==> config.mk <==
export PLATFORM = ihp-sg13g2
export DESIGN_NAME = xor_descrambler
export DESIGN_NICKNAME = d
export VERILOG_FILES = /design/src/rtl/xor_descrambler.sv
export SDC_FILE = /design/constraint.sdc
export NUM_CORES = 1
export LEC_CHECK = 0
export ABC_AREA = 1
export BUFFER_PORTS_ARGS = -buffer_cell sg13g2_buf_2
export CAP_MARGIN = 20
export CORE_AREA = 18 18 148 151
export DETAILED_ROUTE_END_ITERATION = 10
export DIE_AREA = 0 0 166 169
export PLACE_DENSITY = 0.69
export REMOVE_ABC_BUFFERS = 1
export SETUP_SLACK_MARGIN = 0.4
export SYNTH_ARGS = -nofsm -noshare
export SYNTH_HDL_FRONTEND = slang
export SYNTH_SLANG_ARGS = --single-unit
==> constraint.sdc <==
create_clock -name clk -period 1.7 [get_ports clk]
set_input_delay 0 -clock clk [delete_from_list [all_inputs] [get_ports clk]]
set_output_delay 0 -clock clk [all_outputs]
set_load 0.03 [all_outputs]
==> src/rtl/xor_descrambler.sv <==
// Restores plaintext by XOR-ing each scrambled word with a Galois LFSR keystream.
// Latency: one cycle from accept to out_valid, with one output register stage.
// Backpressure: in_ready = !out_valid || out_ready. Full rate is 1 word/cycle with no bubbles.
// Optional build macro XOR_DESCR_PARITY_EN adds in_parity/par_err plaintext parity checking.
module xor_descrambler #(
    parameter int            WIDTH = 32,
    parameter logic [WIDTH-1:0] SEED = 32'h0000_0001,
    parameter logic [WIDTH-1:0] POLY = 32'h8020_0003,
    parameter int            CNT_W = 16
) (
    input  logic             clk,
    input  logic             rst,
    input  logic             in_valid,
    output logic             in_ready,
    input  logic [WIDTH-1:0] in_data,
    output logic             out_valid,
    input  logic             out_ready,
    output logic [WIDTH-1:0] out_data,
    input  logic             reseed,
    input  logic [WIDTH-1:0] seed_in,
`ifdef XOR_DESCR_PARITY_EN
    input  logic             in_parity,
    output logic             par_err,
`endif
    output logic [CNT_W-1:0] word_cnt
);

    logic [WIDTH-1:0] lfsr;
    logic [WIDTH-1:0] seed_sel;
    logic [WIDTH-1:0] key;
    logic             accept;

    // One Galois step: shift right, fold in the feedback mask when the LSB falls out.
    function automatic logic [WIDTH-1:0] lfsr_next(input logic [WIDTH-1:0] s);
        return (s >> 1) ^ (s[0] ? POLY : '0);
    endfunction

    // An all-zero seed would freeze the LFSR, so zero falls back to SEED.
    // A reseed coinciding with an accept keys that word with the new seed.
    always_comb begin
        seed_sel = (seed_in == '0) ? SEED : seed_in;
        key      = reseed ? seed_sel : lfsr;
        in_ready = !out_valid || out_ready;
        accept   = in_valid && in_ready;
    end

    // Output register, keystream state and word counter advance together on accept.
    always_ff @(posedge clk) begin
        if (rst) begin
            out_valid <= 1'b0;
            out_data  <= '0;
            lfsr      <= SEED;
            word_cnt  <= '0;
        end else if (accept) begin
            out_valid <= 1'b1;
            out_data  <= in_data ^ key;
            lfsr      <= lfsr_next(key);
            word_cnt  <= reseed ? CNT_W'(1) : word_cnt + CNT_W'(1);
        end else begin
            if (out_ready) begin
                out_valid <= 1'b0;
            end
            if (reseed) begin
                lfsr     <= seed_sel;
                word_cnt <= '0;
            end
        end
    end

`ifdef XOR_DESCR_PARITY_EN
    // Parity flag travels with the word it describes and is held along with out_data.
    always_ff @(posedge clk) begin
        if (rst) begin
            par_err <= 1'b0;
        end else if (accept) begin
            par_err <= (^(in_data ^ key)) != in_parity;
        end
    end
`endif

endmodule

==> impl_metrics.json, run 1 <==
{
  "grt_pass1_wl_microns": 26200,
  "gp_congestion": 0.551,
  "final_nets": 835,
  "hold_viol_final": 0,
  "setup_viol": 0,
  "firstDrtPassIters": 4,
  "post-route-util_pct": 63.8,
  "synth_comb_area_leader": "compound AO/OA/AOI/OAI gates",
  "critPathBufInv": 1,
  "pin_count": 119,
  "grt_usage_pct": 8.15,
  "fp.dieArea_sq_um": 28100,
  "dieWidth_microns": 166,
  "fin_worst_skew_ps": 5.81,
  "maxSlewViolCount": 0,
  "muxShareOfSynthArea_pct": 0.246,
  "critPathKind": "register to register",
  "hold_end": "word_cnt[0]",
  "numPortBuffers": 118,
  "vdd_drop_max_mv": 5.16,
  "syn_area_per_cell_sq_um": 15.9,
  "hold_path.startpoint": "in_valid",
  "max_freq_ghz": 0.765,
  "metal4WireLength_microns": 344,
  "synthSimpleGateAreaFrac_pct": 12.5,
  "p_leak_nw": 445,
  "rr_worst_depth": 12,
  "synth_xor_area_share_pct": 6.48,
  "drv_fanout": 1,
  "p_per_area_nw_per_um2": 434,
  "cts_tree": "built",
  "cp_cell_sequence": "inv_4 -> nor3_2 -> nand4_1 -> nor2_2 -> nand2_2 -> nor2_2 -> nand2_2 -> nor3_2 -> nand3_1 -> nand2b_2 -> nand2_2 -> nor2_2",
  "startpoint_type": "register",
  "route.metal3.wl_microns": 7290,
  "antenna_found_initial": 0,
  "die_h_microns": 169,
  "netlist_instances": 465,
  "wirelength_microns": 16900,
  "coreArea_sq_um": 16700,
  "grt_pass1_vias": 4099,
  "tap-cell-count": 0,
  "wl_metal2_microns": 9260,
  "synthToLayoutAreaGrowth_pct": 43.9,
  "hpwl_microns": 12800,
  "arrival_ps": 1520,
  "drive_above_1_share_pct": 21.8,
  "wl_per_cell_microns": 21.7,
  "cp_top_family": "simple AND/OR/NAND/NOR gates",
  "grt_max_degree": 17,
  "outcome": "finished, violations left",
  "htree_levels": 4,
  "cts-root-buf": "buf_4",
  "synth_area_sq_um": 7390,
  "drtAntennaViolNets": 0,
  "relSlewSlack_pct": 88.4,
  "ys_seq_area_share_pct": 53.7,
  "critical-path-max-stage-delay_ps": 210,
  "drt-initial-drc-count": 209,
  "hold_depth": 5,
  "hp-class": "input pin to register",
  "maxCapViolCount": 0,
  "viasPerCell": 4.98,
  "slowest_stage": "dfrbpq_2",
  "rr_startpoint": "word_cnt[2]",
  "crit_fanout": 4,
  "synth_compound_area_share_pct": 20.5,
  "timing.final.crit_period_ps": 1310,
  "cts_buffer_depth": 2,
  "clk_pin_slew_ps": 40,
  "hold_slack_ps": 16.0,
  "clock-sinks": 81,
  "min_period_over_period_pct": 76.9,
  "clock_latency_ps": 340,
  "routed-via-count": 3882,
  "fin_tns_setup_ps": 0,
  "synth-seq-cells": 81,
  "fp-row-count": 34,
  "grt-ovfl-total": 0,
  "crit_path_end_kind": "register",
  "drc": 0,
  "ff2ff_setup_slack_ps": 390,
  "antenna_cells": 0,
  "violations": "max-fanout violations",
  "rsz0062_at_grt": "true",
  "synth.distinct_cells": 27,
  "yosys_warnings": 1,
  "required_ps": 1920,
  "nFillCells": 855,
  "tightestPinTransition_ps": 291,
  "start_util_pct": 44.4,
  "cts_buffers": 17,
  "timing.rr.end": "word_cnt[14]"
}
-- per-layer routing --
layer	part of all wire, %	GRT usage, %	vias to the layer above
Metal1	-	-	2155
Metal2	55	21.1	1672
Metal4	2.0	0	0
Metal3	43	12.6	55
Metal5	0	0	-
-- what timing repair did --
item                                    4_1_cts  5_1_grt
pin swaps                                     7       10
endpoints found under the setup margin       23       37
setup buffers                                14       12
gates resized for setup                       7       18
endpoints found under the hold margin        55        1
hold buffers                                 47        1
-- cell usage in the layout (no fill, tap or decap), drive strengths merged --
cell type | synthesis | routed
and2 | 1 | 1
nor2b | 2 | 2
inv | 49 | 64
dfrbpq | 81 | 81
a221oi | 1 | 1
nand4 | 5 | 5
a22oi | 1 | 1
buf | 29 | 200
mux2 | 1 | 1
nand3 | 4 | 4
nor3 | 14 | 14
tiehi | 1 | 81
nand2 | 35 | 35
xor2 | 32 | 32
o21ai | 78 | 78
nand3b | 1 | 1
nand2b | 17 | 17
xnor2 | 1 | 1
nor2 | 20 | 20
a21oi | 86 | 86
dlygate4sd3 | 0 | 48
nor4 | 6 | 6
-- synthesized netlist by cell type --
cell	n	area share [%]
inv_1	48	3.5
dfrbpq_1	81	54
nor2_1	17	1.7
inv_2	1	0.098
nand2b_1	16	2.0
o21ai_1	78	9.6
nand4_1	5	0.74
nor2b_1	2	0.25
tiehi	1	0.098
nand3b_1	1	0.17
nand2_1	31	3.0
a221oi_1	1	0.20
nand2_2	4	0.59
nor4_1	6	0.88
nor3_2	2	0.44
a21oi_1	86	11
buf_2	2	0.25
nand3_1	4	0.49
xor2_1	32	6.3
mux2_1	1	0.25
nand2b_2	1	0.20
and2_1	1	0.12
xnor2_1	1	0.20
nor3_1	12	1.5
nor2_2	3	0.44
buf_1	27	2.7
a22oi_1	1	0.15
-- state kept, by name, summed over array words and instances, names as in the netlist --
register   cells
out_data      32
lfsr          32
out_valid      1
word_cnt      16
-- per-stage QoR --
stage                     area [sq um]  cells  power (mW)  setup WS (ps)
after floorplan                   7760    516        3.09          -2700
after global placement            9110    673        3.28            288
after detailed placement          9110    673        3.29            227
after CTS                        10500    766        4.63            330
after global routing             10600    779        4.79            237
final                            10600    779        4.61            393
-- cell type report --
class / instances / area, sq um / share of cell area (%)
inverter: 49 / 274 / 2.58
clock buffer: 17 / 392 / 3.69
timing repair buffer: 231 / 2350 / 22.1
clock inverter: 15 / 81.6 / 0.768
multi-input combinational: 305 / 2970 / 27.9
sequential: 81 / 3980 / 37.4
tie: 81 / 588 / 5.53
-- worst min-delay path, stage by stage --
cell     delay (ps)
buf_2            60
inv_1            50
a21oi_2          60
inv_2            70
a21oi_1          80
-- worst max-delay path by stage --
stage | startpoint | to | slack, ps | cells after the start
2_1_floorplan | out_valid | word_cnt[14] | -2700 | 11
3_3_place_gp | word_cnt[1] | word_cnt[15] | 290 | 10
3_5_place_dp | word_cnt[1] | word_cnt[14] | 230 | 12
4_1_cts | word_cnt[0] | word_cnt[14] | 330 | 12
5_1_grt | word_cnt[2] | word_cnt[14] | 240 | 12
6_report | word_cnt[2] | word_cnt[14] | 390 | 12
-- power by group --
group | internal, mW | switching, mW
Sequential | 2.73 | 0.0342
Combinational | 0.258 | 0.331
Clock | 0.736 | 0.525
Total | 3.72 | 0.890
-- cell families (layout without fill, tap and decap cells) --
kind of cell / after synthesis / after routing
flip-flops: 81 / 81
other: 1 / 81
multiplexers: 1 / 1
AND/OR/NAND/NOR: 105 / 105
XOR/XNOR: 33 / 33
AO/OA/AOI/OAI: 166 / 166
buffers and inverters: 78 / 312
Note: power is estimated with default switching activity, not from simulation.
==> run 2: changes to the inputs <==
--- a/config.mk
+++ b/config.mk
@@ -11,7 +11,7 @@
 export CORE_AREA = 18 18 148 151
 export DETAILED_ROUTE_END_ITERATION = 10
 export DIE_AREA = 0 0 166 169
-export PLACE_DENSITY = 0.69
+export PLACE_DENSITY = 0.72
 export REMOVE_ABC_BUFFERS = 1
 export SETUP_SLACK_MARGIN = 0.4
 export SYNTH_ARGS = -nofsm -noshare
==> constraint.sdc (replaced) <==
create_clock -name clk -period 1.2 [get_ports clk]
set_input_delay 0 -clock clk [delete_from_list [all_inputs] [get_ports clk]]
set_output_delay 0 -clock clk [all_outputs]
set_load 0.03 [all_outputs]
==> impl_metrics.json, run 2 (synthesis results as in run 1) <==
{
  "outcome": "finished, violations left",
  "violations": "max-fanout violations, negative setup slack",
  "hold_viol_final": 0,
  "drive_above_1_share_pct": 29.3,
  "pwr-share-comb_pct": 18.0,
  "antenna_found_initial": 0,
  "start_util_pct": 44.4,
  "antenna_cells": 0,
  "numPortBuffers": 118,
  "timing.final.crit_period_ps": 1390,
  "coreArea_sq_um": 16700,
  "pin_count": 119,
  "required_ps": 1420,
  "arrival_ps": 1610,
  "grt_max_degree": 17,
  "power_frac_seq_pct": 56.0,
  "cts_buffer_depth": 2,
  "critPathBufInv": 0,
  "wirelength_microns": 20700,
  "post-place-ws_ps": -99.2,
  "p_per_area_nw_per_um2": 550,
  "hp-class": "input pin to register",
  "max_freq_ghz": 0.718,
  "hold_path.startpoint": "seed_in[30]",
  "multi_input_comb_area_sq_um": 3070,
  "firstDrtPassIters": 4,
  "drtAntennaViolNets": 0,
  "dieWidth_microns": 166,
  "clock_latency_ps": 340,
  "placed_cell_area_sq_um": 9320,
  "startpoint_type": "register",
  "die_h_microns": 169,
  "drc": 0,
  "power_mw": 7.00,
  "cp_top_family": "simple AND/OR/NAND/NOR gates",
  "rsz0062_at_grt": "true",
  "vdd_drop_max_mv": 8.74,
  "critical-path-max-stage-delay_ps": 210,
  "top_regs": "lfsr: 32 flops, out_data: 32 flops, word_cnt: 16 flops",
  "crit_path_end_kind": "register",
  "crit_path_start": "word_cnt[1]",
  "grt_pass1_wl_microns": 29500,
  "final_nets": 886,
  "gp_congestion": 0.571,
  "fp.dieArea_sq_um": 28100,
  "maxCapViolCount": 0,
  "grt-ovfl-total": 0,
  "critPathKind": "register to register",
  "hold_slack_ps": 2.01,
  "grt_pass1_vias": 4344,
  "post-route-util_pct": 76.3,
  "synthToLayoutAreaGrowth_pct": 72.1,
  "seqCellArea_sq_um": 3980,
  "relSlewSlack_pct": 88.2,
  "p_int_mw": 5.59,
  "p_sw_mw": 1.41,
  "layout_common_cells": "125 x buf_2, 81 x tiehi, 78 x o21ai_1",
  "cts_tree": "built",
  "htree_levels": 4,
  "slowest_stage": "nand4_1",
  "fin_area_sq_um": 12700,
  "wl_per_cell_microns": 24.9,
  "viasPerCell": 5.37,
  "final_common_cell": "buf_2",
  "clockPowerShare_pct": 26.1,
  "crit_fanout": 3,
  "grt_usage_pct": 9.30,
  "dp_cells": 699,
  "hpwl_microns": 13100,
  "fin_worst_skew_ps": 4.00,
  "clk_pin_slew_ps": 40,
  "cp_cell_sequence": "nand2_2 -> nor3_2 -> nand4_1 -> nor2_2 -> nand2_2 -> nor2_2 -> nand2_2 -> nor3_2 -> nand3_1 -> nand2b_2 -> nand2_2 -> nor2_2",
  "setup_viol": 10,
  "fp-row-count": 34,
  "min_period_over_period_pct": 116,
  "tap-cell-count": 0,
  "routed-via-count": 4456,
  "p_leak_nw": 388,
  "fin_tns_setup_ps": -1330,
  "cts_buffers": 17,
  "tightestPinTransition_ps": 295,
  "cts-root-buf": "buf_4",
  "fin_cells": 830,
  "nFillCells": 652,
  "rr_startpoint": "word_cnt[1]",
  "setup_ws_ps": -193,
  "maxSlewViolCount": 0,
  "drv_fanout": 1,
  "drt-initial-drc-count": 307,
  "worst_path_most_repeated_cell": "nand2_2",
  "sw_frac_of_total_pct": 20.1,
  "clock-sinks": 81
}
-- run 2: cell count changes in the layout (fill, tap and decap cells not counted), sizes merged --
cell | before | now
buf | 200 | 253
dlygate4sd3 | 48 | 46
-- run 2: metal layers --
metal   GRT usage (%)  vias up  wire, microns
Metal1              -     2263              -
Metal2           24.8     2006          11400
Metal3           13.6      187           8020
Metal4          0.296        0           1300
Metal5              0        -              0
-- run 2: final timing paths --
check | to | slack [ps] | depth (start not counted)
worst max-delay path | word_cnt[14] | -190 | 12
worst min register to register | word_cnt[2] | 310 | 2
worst max register to register | word_cnt[14] | -190 | 12
worst min-delay path | lfsr[30] | 2 | 3
-- run 2: area by class of cell --
class / count / share of cell area [%]
Timing Repair Buffer: 282 / 34.0
Tie cell: 81 / 4.62
Inverter: 49 / 2.23
Multi-Input combinational cell: 305 / 24.1
Clock buffer: 17 / 3.08
Sequential cell: 81 / 31.3
Clock inverter: 15 / 0.642
-- run 2: power by group through the flow --
| stage | Clock [mW] | Combinational (mW) | Sequential (mW) |
|---|---|---|---|
| finish | 1.82 | 1.26 | 3.92 |
| floorplan | 0 | 0.352 | 4.03 |
| global placement | 0 | 0.713 | 3.94 |
| detailed placement | 0 | 0.734 | 3.95 |
| global route | 1.97 | 1.35 | 3.92 |
| CTS | 1.84 | 1.10 | 3.91 |
-- run 2: tightest hold or removal path, stage by stage --
cell and delay, ps:
buf_2 60, o21ai_1 120, a21oi_1 100
-- run 2: timing repair --
item	in CTS	in global routing
endpoints found under the setup margin	81	87
resized for setup	123	62
pin swaps	19	25
endpoints found under the hold margin	55	0
hold buffers	46	0
setup buffers	30	23
